File: src/rtl/warp_fetch_scheduler.sv
// Four-warp instruction fetch scheduler: round-robin fetch of eligible warps into
// a single registered issue slot, with LD/ST blocking and HALT retirement.
module warp_fetch_scheduler #(
  parameter int PC_WIDTH   = 8,
  parameter int INST_WIDTH = 16
) (
  input  logic                  clk,
  input  logic                  rst_n,
  input  logic                  start,
  input  logic [PC_WIDTH-1:0]   start_pc,
  input  logic [3:0]            warp_mask,
  output logic [PC_WIDTH-1:0]   imem_addr,
  input  logic [INST_WIDTH-1:0] imem_inst,
  output logic                  inst_valid,
  output logic [INST_WIDTH-1:0] inst,
  output logic [1:0]            inst_warp,
  output logic [PC_WIDTH-1:0]   inst_pc,
  input  logic                  inst_ready,
  input  logic                  mem_ack,
  input  logic [1:0]            ack_warp,
  output logic                  busy,
  output logic                  done
);

  typedef enum logic [1:0] {
    ST_IDLE = 2'd0,
    ST_RUN  = 2'd1,
    ST_DONE = 2'd2
  } state_t;

  // Lowest priority goes to the last granted warp; search starts one past it.
  function automatic logic [1:0] rr_pick(input logic [3:0] req, input logic [1:0] last);
    logic [1:0] pick;
    logic [1:0] idx;
    pick = last;
    for (int k = 4; k >= 1; k--) begin
      idx = last + 2'(k);
      if (req[idx]) begin
        pick = idx;
      end else begin
        pick = pick;
      end
    end
    return pick;
  endfunction

  state_t                state_r, state_s;
  logic [PC_WIDTH-1:0]   pc_r [4];
  logic [PC_WIDTH-1:0]   pc_s [4];
  logic [3:0]            active_r, active_s;
  logic [3:0]            blocked_r, blocked_s;
  logic [1:0]            last_grant_r, last_grant_s;
  logic                  inst_valid_r, inst_valid_s;
  logic [INST_WIDTH-1:0] inst_r, inst_s;
  logic [1:0]            inst_warp_r, inst_warp_s;
  logic [PC_WIDTH-1:0]   inst_pc_r, inst_pc_s;
  logic                  busy_r, done_r;

  logic [3:0] eligible_s;
  logic       slot_free_s;
  logic       fetch_s;
  logic [1:0] sel_s;
  logic [3:0] opcode_s;
  logic       is_halt_s;
  logic       is_mem_s;

  assign eligible_s  = active_r & ~blocked_r;
  assign slot_free_s = ~inst_valid_r | inst_ready;
  assign fetch_s     = (state_r == ST_RUN) && (eligible_s != 4'b0000) && slot_free_s;
  assign sel_s       = rr_pick(eligible_s, last_grant_r);
  assign imem_addr   = fetch_s ? pc_r[sel_s] : {PC_WIDTH{1'b0}};
  assign opcode_s    = imem_inst[15:12];
  assign is_halt_s   = (opcode_s == 4'b0000);
  assign is_mem_s    = (opcode_s == 4'b0001) || (opcode_s == 4'b0010);

  assign inst_valid = inst_valid_r;
  assign inst       = inst_r;
  assign inst_warp  = inst_warp_r;
  assign inst_pc    = inst_pc_r;
  assign busy       = busy_r;
  assign done       = done_r;

  // Kernel state machine: next-state decode.
  always_comb begin
    state_s = state_r;
    case (state_r)
      ST_IDLE: begin
        if (start && (warp_mask != 4'b0000)) begin
          state_s = ST_RUN;
        end else begin
          state_s = ST_IDLE;
        end
      end
      ST_RUN: begin
        if ((active_r == 4'b0000) && !inst_valid_r) begin
          state_s = ST_DONE;
        end else begin
          state_s = ST_RUN;
        end
      end
      ST_DONE: state_s = ST_IDLE;
      default: state_s = ST_IDLE;
    endcase
  end

  // Warp context and issue-slot next values; a fetch overrides a handshake clear.
  always_comb begin
    pc_s         = pc_r;
    active_s     = active_r;
    blocked_s    = blocked_r;
    last_grant_s = last_grant_r;
    inst_valid_s = inst_valid_r;
    inst_s       = inst_r;
    inst_warp_s  = inst_warp_r;
    inst_pc_s    = inst_pc_r;
    if ((state_r == ST_IDLE) && start && (warp_mask != 4'b0000)) begin
      for (int i = 0; i < 4; i++) begin
        pc_s[i] = start_pc;
      end
      active_s  = warp_mask;
      blocked_s = 4'b0000;
    end else if (state_r == ST_RUN) begin
      if (mem_ack) begin
        blocked_s[ack_warp] = 1'b0;
      end else begin
        blocked_s = blocked_r;
      end
      if (inst_valid_r && inst_ready) begin
        inst_valid_s = 1'b0;
      end else begin
        inst_valid_s = inst_valid_r;
      end
      if (fetch_s) begin
        pc_s[sel_s]  = pc_r[sel_s] + PC_WIDTH'(2);
        last_grant_s = sel_s;
        if (is_halt_s) begin
          active_s[sel_s] = 1'b0;
        end else begin
          inst_valid_s = 1'b1;
          inst_s       = imem_inst;
          inst_warp_s  = sel_s;
          inst_pc_s    = pc_r[sel_s];
          if (is_mem_s) begin
            blocked_s[sel_s] = 1'b1;
          end else begin
            blocked_s[sel_s] = blocked_s[sel_s];
          end
        end
      end else begin
        last_grant_s = last_grant_r;
      end
    end else begin
      active_s = active_r;
    end
  end

  // State, warp context and issue slot registers.
  always_ff @(posedge clk or negedge rst_n) begin
    if (!rst_n) begin
      state_r      <= ST_IDLE;
      for (int i = 0; i < 4; i++) begin
        pc_r[i] <= {PC_WIDTH{1'b0}};
      end
      active_r     <= 4'b0000;
      blocked_r    <= 4'b0000;
      last_grant_r <= 2'd3;
      inst_valid_r <= 1'b0;
      inst_r       <= {INST_WIDTH{1'b0}};
      inst_warp_r  <= 2'd0;
      inst_pc_r    <= {PC_WIDTH{1'b0}};
      busy_r       <= 1'b0;
      done_r       <= 1'b0;
    end else begin
      state_r      <= state_s;
      for (int i = 0; i < 4; i++) begin
        pc_r[i] <= pc_s[i];
      end
      active_r     <= active_s;
      blocked_r    <= blocked_s;
      last_grant_r <= last_grant_s;
      inst_valid_r <= inst_valid_s;
      inst_r       <= inst_s;
      inst_warp_r  <= inst_warp_s;
      inst_pc_r    <= inst_pc_s;
      busy_r       <= (state_s == ST_RUN);
      done_r       <= (state_s == ST_DONE);
    end
  end

endmodule

File: config.mk
export PLATFORM = asap7
export DESIGN_NAME = warp_fetch_scheduler
export DESIGN_NICKNAME = d
export VERILOG_FILES = /design/src/rtl/warp_fetch_scheduler.sv
export SDC_FILE = /design/constraint.sdc
export NUM_CORES = 1
export LEC_CHECK = 0
export BUFFER_PORTS_ARGS = -buffer_cell BUFx2_ASAP7_75t_R
export CORE_MARGIN = 1.5
export CORE_UTILIZATION = 50
export CORNER = TC
export DETAILED_ROUTE_END_ITERATION = 12
export HOLD_SLACK_MARGIN = 5.0
export PLACE_DENSITY_LB_ADDON = 0.3
export REMOVE_ABC_BUFFERS = 1
export SKIP_LAST_GASP = 1
export SLEW_MARGIN = 10
export SYNTH_ARGS = -nofsm -noshare
export SYNTH_HDL_FRONTEND = slang
export SYNTH_SLANG_ARGS = --single-unit
File: constraint.sdc
# times in ps, capacitances in fF
create_clock -name clk -period 542 [get_ports clk]
set_input_delay 54.2 -clock clk [delete_from_list [all_inputs] [get_ports clk]]
set_output_delay 54.2 -clock clk [all_outputs]
set_load 2 [all_outputs]
[Word level (Yosys, flattened, before mapping)]
Index checks and enable logic that the tools add are counted.
Storage, ports and cells
  bits in registers: 73
  bits in latches: 0
  bits in writable memories: 0
  memory bits (read-only): 0
  output and inout bits: 37
  logic and storage cells: 113
  memories kept: 0
Operators by class
  add/sub/neg operators: 4
  multiply operators: 0
  divide/modulo/power cells: 0
  magnitude comparators: 9
  equality and inequality tests: 5
  shift-type cells: 0
  mux-type cells: 44
  bitwise operators: 12
  reductions and logical operators: 25
Operator list (count)
  $mux W32: 3
  $mux W4: 12
  $bwmux W32: 1
  $mux W8: 4
  $bmux W8 S2: 1
  $demux W8 S2: 1
  $lt A2 B3 Y1 const B: 5
  $and A4 B4 Y4: 3
  $not A4 Y4: 3
  $logic_and A1 B1 Y1: 10
  $mux W1: 10
  $add A8 B2 Y8 const B: 1
  $bmux W1 S2: 4
  $logic_not A4 Y1: 2
  $mux W2: 4
  $reduce_bool A4 Y1: 2
  $reduce_and A3 Y1: 2
  $reduce_bool A2 Y1: 3
  $add A2 B2 Y2 const B: 2
  $bwmux W4: 1
  $demux W1 S2: 2
  $eq A2 B1 Y1 const B: 2
  $eq A4 B1 Y1 const B: 1
  $eq A4 B2 Y1 const B: 1
  other kinds (15): 19

[Depth between registers and ports, before layout]
Gate-level depths: netlist (run 1).
  word-level depth: 17
  depth in mapped cells: 10
  mapped depth without buffers: 9

[Worst setup path before layout (run 1)]
No wires, ideal clock.
  path kind: reg-to-reg
  from: reg active_r[2]
  to: reg pc_r[30] (netlist name)
  setup time: 20.6 ps
  arrival: 349.3 ps
  required time: 521.4 ps
  setup slack: 172.1 ps
  stages on the path, launching flop included: 10
  buffers on the path: 0
  clock period less this slack: 369.9 ps
  path through: DFFASRHQNx1 > INVx2 > AOI22x1 > OR3x2 > NAND2x1 > AO211x2 > AOI22x1 > NAND3x1 > XNOR2x1 > AO221x2
Between the ends
  cells in the longest elaborated chain, start to end: 15
  elaborated cells between the ends (all ways): 29
RTL lines
  start, declared: line 50  | logic [3:0] active_r, active_s;
  start signal, assigned: line 178  | active_r <= active_s;
  $and A4 B4 Y4 *: line 67  | assign eligible_s = active_r & ~blocked_r;
  $bmux W1 S2: line 38  | if (req[idx]) begin
  $mux W1 (not written as such): line 38
  $mux W2 (3 in series): line 38
  $not A2 Y3 (not written as such): line 134  | pc_s[sel_s] = pc_r[sel_s] + PC_WIDTH'(2);
  $bmux W8 S2, or another cell as far along: line 134
  $mux W8 (not written as such) or $logic_and A1 B1 Y1 (tied branches): line 134
  $mux W8 (not written as such): line 134
  $add A8 B2 Y8 or $demux W8 S2 (tied branches): line 134
  $bwmux W32: line 134
  $mux W32: line 133  | if (fetch_s) begin
  $mux W32: line 122  | end else if (state_r == ST_RUN) begin
  $mux W32: line 116  | if ((state_r == ST_IDLE) && start && (warp_mask != 4'b0000)) begin
  end signal, assigned by index: line 162  | pc_r[i] <= {PC_WIDTH{1'b0}};
  end signal, assigned by index: line 176  | pc_r[i] <= pc_s[i];
  end, declared: line 48  | logic [PC_WIDTH-1:0] pc_r [4];
Every way passes the cells marked *; elsewhere a longest branch is shown, timed or not. The select of a mux whose other input is x is not followed.
A chain may end at the register's enable or synchronous reset.

[Worst setup path in the final report (run 1)]
  from: reg active_r[2]
  to: out imem_addr[3]
Between the ends
  cells in the longest elaborated chain, start to end: 11
  elaborated cells between the ends (all ways): 18
RTL lines
  $and A4 B4 Y4 *: line 67
  $bmux W1 S2: line 38
  $mux W1 (not written as such): line 38
  $mux W2 (3 in series): line 38
  $not A2 Y3 (not written as such): line 71  | assign imem_addr = fetch_s ? pc_r[sel_s] : {PC_WIDTH{1'b0}};
  $bmux W8 S2: line 71
  $mux W8 (not written as such) (2 in series): line 71
  $mux W8 *: line 71
  end, declared: line 12  | output logic [PC_WIDTH-1:0] imem_addr,
Marked as above.

==> metrics, run 1 <==
status=finished clean; worst path required time=488 ps; Final HPWL DP=958.8 um; Setup TNS=0 ps; Fin. Hold Viols=0; diode count=0; initial core utilization=50.82%; Final setup violation count=0; Slew @ Worst Pin=199.9 ps; synth cell count leaders=71 x DFFASRHQNx1, 59 x AO21x1, 57 x INVx1; R2R setup slack=112 ps; fraction of layout cells with a size suffix above 1=29.10%; number of fill cells in the layout=627; Worst-Skew Late Latency=63 ps; post-CTS setup buffer count=0; Layout area overhead=18.29%; largest net degree at the start of global routing=43; PortBufs=71; final WL=1334 um; critical setup path kind=flop to primary output; top post-synthesis cells by area=DFFASRHQNx1 45%, AO21x1 8.6%, AND3x1 7.7%, INVx1 4.2%, OA21x2 3.9%; Longest Clk Path Bufs=2; Min-Delay Path Class=input pin to flop; Layout Nets=597; Max Cap Viol=0; synthesized instance count=428; wl on M2=517 um; DR vias=4608; CP endpoint kind=primary output; TritonCTS clock tree=done; GPL Wtd Cong=0.5490; top routing layer used=M5; top-count cell post-synth=DFFASRHQNx1; average size of a mapped cell=0.1399 um2; GR Util All Layers=8.373%; Multi-input gate area=28.39 um2; Final Util=60.11%; Die ar.=194.4 um2; slowest stage cell, crit path=DFFASRHQNx1; Bufs and invs on worst path=3; M3 WL post-DR=646 um; Root Buffer=BUFx4; router iterations before antenna repair=4; FF+latch count, synth=71; sequence of cells on the critical path=INVx2 -> AOI22x1 -> OR3x2 -> BUFx3 -> AND3x1 -> OR3x1 -> NAND2x1 -> AND2x2 -> BUFx2; crit-path max cell delay=71 ps; wire length on M4=137 um; Synth Warn #=1; crit-path leading delay family=simple AND/OR/NAND/NOR gates; Final min period=460.8 ps; most area-hungry cell type in the Yosys netlist=DFFASRHQNx1; post-route ant nets=0; clk_skew=4.539 ps; Die H=13.94 um; slew margin rel.=37.52%; clk sinks=71; routed wire length per instance=2.062 um; vias in the first global route=4162; Async SR Flop Fraction=100.0%; GRT overflow=0; residual DRC count=0; post-cts resize count=0; htree depth=3; Die W=13.94 um; CTS Buf Count=9; Mapped Area=59.87 um2; Worst setup SP type=flop; DR vias/cell=7.122; Initial DRC Count=89; Post-CTS Hold Buffers=0; post-synthesis sequential area ratio=44.96%; I/O pins=72; Fmax=2170 MHz; Most used DFF post-synth=DFFASRHQNx1; Max FO, Critical Path=24; RSZ-0062 raised after global routing=no; Yosys top cell area share=44.96%; WP data arrival=407 ps; first-pass GRT wire length=2124 um; Core Area=117.8 um2; Final Slew Violations=0; distinct cell type count after synthesis=35; period utilization=85.01%; Clock transition at path regs=23 ps; storage element area=26.91 um2; row count=40
through the flow:
step / area (um2) / instances / setup WS [ps] / hold slack (ps)
floorplan: 61.08 / 475 / 81.58 / 27.53
global placement: 69.02 / 631 / 126.3 / 62.34
detailed placement: 69.02 / 631 / 117.9 / 62.56
CTS: 70.82 / 647 / 86.40 / 9.789
global route: 70.82 / 647 / 70.09 / 7.757
finish: 70.82 / 647 / 81.22 / 11.42
state kept, by name, indices dropped and copies added, names as in the netlist:
signal        flops
done              1
inst_warp         2
inst             16
busy              1
inst_pc           8
pc_r             32
blocked_r         4
last_grant_r      2
inst_valid        1
active_r          4
worst register-to-register path, stage by stage (launching register included):
cell,delay (ps)
DFFASRHQNx1,71
INVx2,18
AOI22x1,18
OR3x2,41
NAND2x1,64
AO211x2,57
AOI22x1,28
NAND3x1,43
XNOR2x1,35
AO221x2,39
cell type report:
| class | count | share of cell area (%) |
|---|---|---|
| Clock buffer | 12 | 2.079 |
| Clock inverter | 4 | 0.4530 |
| Inverter | 60 | 3.768 |
| Multi-Input combinational cell | 273 | 40.09 |
| Sequential cell | 71 | 38.01 |
| Tap cell | 80 | 3.294 |
| Tie cell | 71 | 4.385 |
| Timing Repair Buffer | 76 | 7.927 |
layer usage:
layer,global-route usage [%],vias up
M1,-,1678
M2,19.93,2577
M3,16.54,316
M4,2.236,37
M5,2.192,0
M6,0,0
M7,0,-
path summary, 6_finish.rpt:
check / cells past startpoint / end / from
setup / recovery: 9 / imem_addr[3] / active_r[2]
hold / removal: 2 / active_r[1] / warp_mask[1]
setup reg to reg: 9 / pc_r[30] / active_r[2]
hold reg to reg: 1 / pc_r[31] / pc_r[31]
max in group asynchronous: 2 / pc_r[10] / rst_n
min in group asynchronous: 1 / inst_valid / rst_n
cell families after synthesis:
group | share of synthesized area (%)
simple gates | 19.05
other cells | 0.07306
compound gates | 27.28
buf+inv | 7.550
flops | 44.96
xor+xnor | 1.096
cells in the final DEF (no fill, tap or decap), types with 3 or more instances in the layout:
cell,count
DFFASRHQNx1,71
OR2x2,5
AO221x1,6
AND2x2,18
NOR2x1,13
BUFx3,5
XNOR2x2,3
TIEHIx1,71
BUFx2,71
BUFx4,9
AOI22x1,5
NAND2x1,15
AO22x1,4
OR4x1,4
AND3x1,53
INVx2,3
INVx1,57
AO211x2,7
AO21x1,59
AOI21x1,11
OA211x2,6
OA21x2,23
OAI21x1,12
AO221x2,3
OR3x1,9
AO32x1,3
Power of run 1 is left out: the tool's default activity adds up to more than one toggle a clock period on the data nets, which glitch-free logic cannot reach.
==> inputs of run 2 (changes only) <==
- RECOVER_POWER: default -> 25
==> run 2 against run 1 <==
Global-route usage unchanged. Core utilization barely moved. Cell count unchanged. Sequential share of layout area is essentially flat. Worst setup slack is the same. Non-clock buffer count is the same. Design area about the same. First-iteration DRC count unchanged. Critical path type unchanged.
==> metrics, run 2 (synthesis results as in run 1) <==
GPL Wtd Cong=0.5490; Final Util=60.10%; Reg with most FFs=pc_r; Die W=13.94 um; slowest stage cell, crit path=DFFASRHQNx1; worst path required time=488 ps; routed wire length per instance=2.062 um; depth of the most critical reg-to-reg path=9; Placed Instance Area=69.02 um2; most frequent cells in the layout=72 x BUFx2, 71 x DFFASRHQNx1, 71 x TIEHIx1, 59 x AO21x1, 57 x INVx1; router iterations before antenna repair=4; status=finished clean; residual DRC count=0; minimum hold slack=11.42 ps; largest net degree at the start of global routing=43; Core Area=117.8 um2; RSZ-0062 raised after global routing=no; Die ar.=194.4 um2; diode count=0; Layout Nets=597; WHS Path Cells=2; crit-path max cell delay=71 ps; CTS Buf Count=9; Initial DRC Count=89; sequence of cells on the critical path=INVx2 -> AOI22x1 -> OR3x2 -> BUFx3 -> AND3x1 -> OR3x1 -> NAND2x1 -> AND2x2 -> BUFx2; DR vias/cell=7.121; WP data arrival=407 ps; vias in the first global route=4162; TritonCTS clock tree=done; Worst setup SP type=flop; Min-Delay Path Class=input pin to flop; Max Cap Viol=0; initial core utilization=50.82%; GRT overflow=0; DR vias=4607; post-route ant nets=0; first-pass GRT wire length=2124 um; Slew @ Worst Pin=199.9 ps; critical setup path kind=flop to primary output; Final setup violation count=0; clk_skew=4.539 ps; Layout area overhead=18.27%; Fmax=2170 MHz; final WL=1334 um; post-CTS setup buffer count=0; GR Util All Layers=8.373%; Root Buffer=BUFx4; commonest non-fill, non-tap cell in the layout=BUFx2; period utilization=85.01%; Max FO, Critical Path=24; slew margin rel.=37.52%; Final HPWL DP=958.8 um; Die H=13.94 um; Final min period=460.8 ps; Longest Clk Path Bufs=2; clk sinks=71; Largest register FFs=32; Setup TNS=0 ps; Clock transition at path regs=23 ps; post-cts resize count=0; I/O pins=72; PortBufs=71; Post-CTS Hold Buffers=0; htree depth=3; Worst-Skew Late Latency=63 ps; row count=40; Final Slew Violations=0; Design Area, Final=70.80 um2; CP endpoint kind=primary output; Fin. Hold Viols=0; fraction of layout cells with a size suffix above 1=29.10%
run 2: changes by cell type in the layout (fill, tap and decap cells not counted):
cell	change
BUFx3	-1
BUFx2	+1
run 2: final timing paths:
path | from | to | slack [ps]
max | active_r[2] | imem_addr[3] | 81
min | warp_mask[1] | active_r[1] | 11
max in group asynchronous | rst_n | pc_r[17] | 385
min in group asynchronous | rst_n | inst_valid | 15
min reg2reg | pc_r[31] | pc_r[31] | 61
max reg2reg | active_r[2] | pc_r[30] | 112
run 2: through the flow:
stage / cells / setup WS, ps
after global routing: 647 / 70.09
after CTS: 647 / 86.40
after detailed placement: 631 / 117.9
final: 647 / 81.22
after floorplan: 475 / 81.58
after global placement: 631 / 126.3
run 2: cell type report:
cell class / instances / area [um2]
Tie cell: 71 / 3.106
Timing Repair Buffer: 76 / 5.599
Clock buffer: 12 / 1.473
Inverter: 60 / 2.668
Sequential cell: 71 / 26.91
Clock inverter: 4 / 0.3208
Tap cell: 80 / 2.333
Fill cell: 626 / 47.01
Multi-Input combinational cell: 273 / 28.39
run 2: per-layer routing:
| layer | vias up | track usage [%] | wire [um] |
|---|---|---|---|
| M4 | 37 | 2.236 | 137 |
| M5 | 0 | 2.192 | 32 |
| M6 | 0 | 0 | 0 |
| M7 | - | 0 | 0 |
| M1 | 1678 | - | - |
| M2 | 2576 | 19.93 | 517 |
| M3 | 316 | 16.54 | 646 |
run 2: worst max-delay path, delay by kind of cell, from the launching register on:
| family | cells | cell delay, ps |
|---|---|---|
| simple gates | 5 | 168 |
| buf+inv | 3 | 78 |
| flops | 1 | 71 |
| compound gates | 1 | 18 |
Power of run 2 is left out for the same reason.
==> inputs of run 3 (changes only) <==
- ABC_AREA: default -> 1
- clock period: 542 -> 390 ps (I/O delays scaled with it)
==> run 3 against run 2 <==
Design area increased by 37%. First-iteration DRC count increased by 61%. Count of clock-buffer cells in the layout decreased by 2. Core utilization increased by 11 points. Register-to-register slack got worse by 200 ps. Die area increased by 12%. Synthesized area increased by 15%. The run now ends with negative setup slack unresolved. Critical path type unchanged. Largest cell class unchanged. Wire length increased by 42%.
==> metrics, run 3 <==
status=finished, violations left; violated checks=negative setup slack; final WL=1892 um; first-pass GRT wire length=2826 um; Worst-Skew Late Latency=67 ps; Worst setup SP type=flop; Slew @ Worst Pin=222.9 ps; Async SR Flop Fraction=100.0%; average size of a mapped cell=0.1323 um2; Synth Warn #=1; Initial DRC Count=143; Fin. Hold Viols=0; routed wire length per instance=2.079 um; Die H=14.75 um; GRT overflow=0; Root Buffer=BUFx4; PortBufs=71; WP data arrival=453 ps; crit-path max cell delay=68 ps; row count=43; CP endpoint kind=primary output; RSZ-0062 raised after global routing=yes; synth cell count leaders=86 x INVx1, 71 x DFFASRHQNx1, 57 x NOR2x1; Max FO, Critical Path=5; initial core utilization=50.76%; Final setup violation count=50; Layout Nets=854; slowest stage cell, crit path=DFFASRHQNx1; DR vias=6084; fraction of layout cells with a size suffix above 1=37.86%; I/O pins=72; Max Cap Viol=0; Min-Delay Path Class=input pin to async pin; Layout area overhead=40.62%; CTS Buf Count=9; clk sinks=71; GPL Wtd Cong=0.5810; Clock transition at path regs=28 ps; DR vias/cell=6.686; Final WS setup=-102.0 ps; sequence of cells on the critical path=BUFx6f -> XNOR2x2 -> AOI21x1 -> NOR2x1 -> AOI21x1 -> NOR2x2 -> BUFx6f -> OAI21x1 -> AOI21x1 -> NOR2x1 -> BUFx3 -> NOR2x1 -> BUFx3; clk_skew=5.755 ps; slew margin rel.=30.34%; Largest register FFs=32; minimum hold slack=5.324 ps; post-route ant nets=0; most area-hungry cell type in the Yosys netlist=DFFASRHQNx1; commonest non-fill, non-tap cell in the layout=BUFx3; crit-path leading delay family=buffers and inverters; largest net degree at the start of global routing=47; FF+latch count, synth=71; post-synthesis sequential area ratio=38.98%; Placed Instance Area=86.20 um2; diode count=0; Die W=14.75 um; Mapped Area=69.05 um2; htree depth=3; Bufs and invs on worst path=4; Final HPWL DP=1312 um; top-count cell post-synth=INVx1; GR Util All Layers=10.35%; distinct cell type count after synthesis=36; Longest Clk Path Bufs=2; worst path required time=351 ps; period utilization=126.1%; Final min period=492.0 ps; synthesized instance count=522; Inst Count DP=818; Fmax=2033 MHz; fin cells=910; vias in the first global route=5573; most frequent cells in the layout=112 x BUFx3, 86 x BUFx2, 82 x INVx1, 71 x DFFASRHQNx1, 71 x TIEHIx1; Reg with most FFs=pc_r; dpl ws=-49.80 ps; router iterations before antenna repair=5; Core Area=136.0 um2; Die ar.=217.6 um2; top post-synthesis cells by area=DFFASRHQNx1 39%, NOR2x1 7.2%, AOI21x1 6.8%, OAI21x1 5.9%, INVx1 5.4%; critical setup path kind=flop to primary output; Final Slew Violations=0; TritonCTS clock tree=done; Design Area, Final=97.10 um2; residual DRC count=0; Most used DFF post-synth=DFFASRHQNx1; Yosys top cell area share=38.98%
## run 3: cell types whose count changed after synthesis, moves of 19 or more
cell	delta
NOR2x1	+44
NAND2x1	+24
AO21x1	-19
OAI21x1	+23
INVx1	+29
AOI21x1	+29
## run 3: worst register-to-register path, delay by kind of cell (launching register included)
kind	cells	stage delay, ps
AO/OA/AOI/OAI	4	81
AND/OR/NAND/NOR	7	137
flip-flops	1	68
XOR/XNOR	2	87
buffers and inverters	4	93
## run 3: logic make-up after synthesis
group           share of synthesized area (%)
compound gates                          24.81
simple gates                            25.99
flops                                   38.98
buf+inv                                 8.742
other cells                           0.06334
xor+xnor                                1.415
## run 3: worst paths after layout
check                                     to  cells past startpoint  slack, ps            start
worst max-delay path            imem_addr[2]                     13       -102  last_grant_r[0]
worst min-delay path                inst[12]                      1          5            rst_n
worst max register to register      pc_r[29]                     17        -93  last_grant_r[0]
worst min register to register      pc_r[10]                      1         59         pc_r[10]
max in group asynchronous           pc_r[17]                      2        273            rst_n
min in group clk                 active_r[0]                      3          9     warp_mask[0]
## run 3: area by class of cell
type | instances | area (um2)
multi-input combinational | 344 | 36.99
clock buffer | 10 | 1.123
clock inverter | 6 | 1.035
sequential | 71 | 26.91
inverter | 88 | 4.024
tap | 86 | 2.508
timing repair buffer | 234 | 21.40
fill | 641 | 38.94
tie | 71 | 3.106
## run 3: what timing repair did
| action | 4_1_cts | 5_1_grt |
|---|---|---|
| hold endpoints to repair | 20 | 1 |
| cloned | 4 | 0 |
| gates resized for setup | 41 | 8 |
| setup buffers | 27 | 24 |
| hold buffers | 20 | 1 |
| endpoints found under the setup margin | 48 | 50 |
| pin swaps | 47 | 19 |
## run 3: routing by layer
| layer | part of all wire [%] | vias up | track usage, % | wire length (um) |
|---|---|---|---|---|
| M1 | - | 2233 | - | - |
| M2 | 30 | 3270 | 21.43 | 570 |
| M3 | 52 | 487 | 22.40 | 987 |
| M4 | 12 | 94 | 3.378 | 235 |
| M5 | 5.2 | 0 | 2.952 | 98 |
| M6 | 0 | 0 | 0 | 0 |
| M7 | 0 | - | 0 | 0 |
## run 3: through the flow
stage / setup TNS, ps / utilization (%)
final: -3278 / 71.38
after detailed placement: -1430 / 63.36
after global routing: -3899 / 71.38
after CTS: -2338 / 69.35
after floorplan: -6402 / -
after global placement: -1106 / 63.36
Power of run 3 is left out for the same reason.
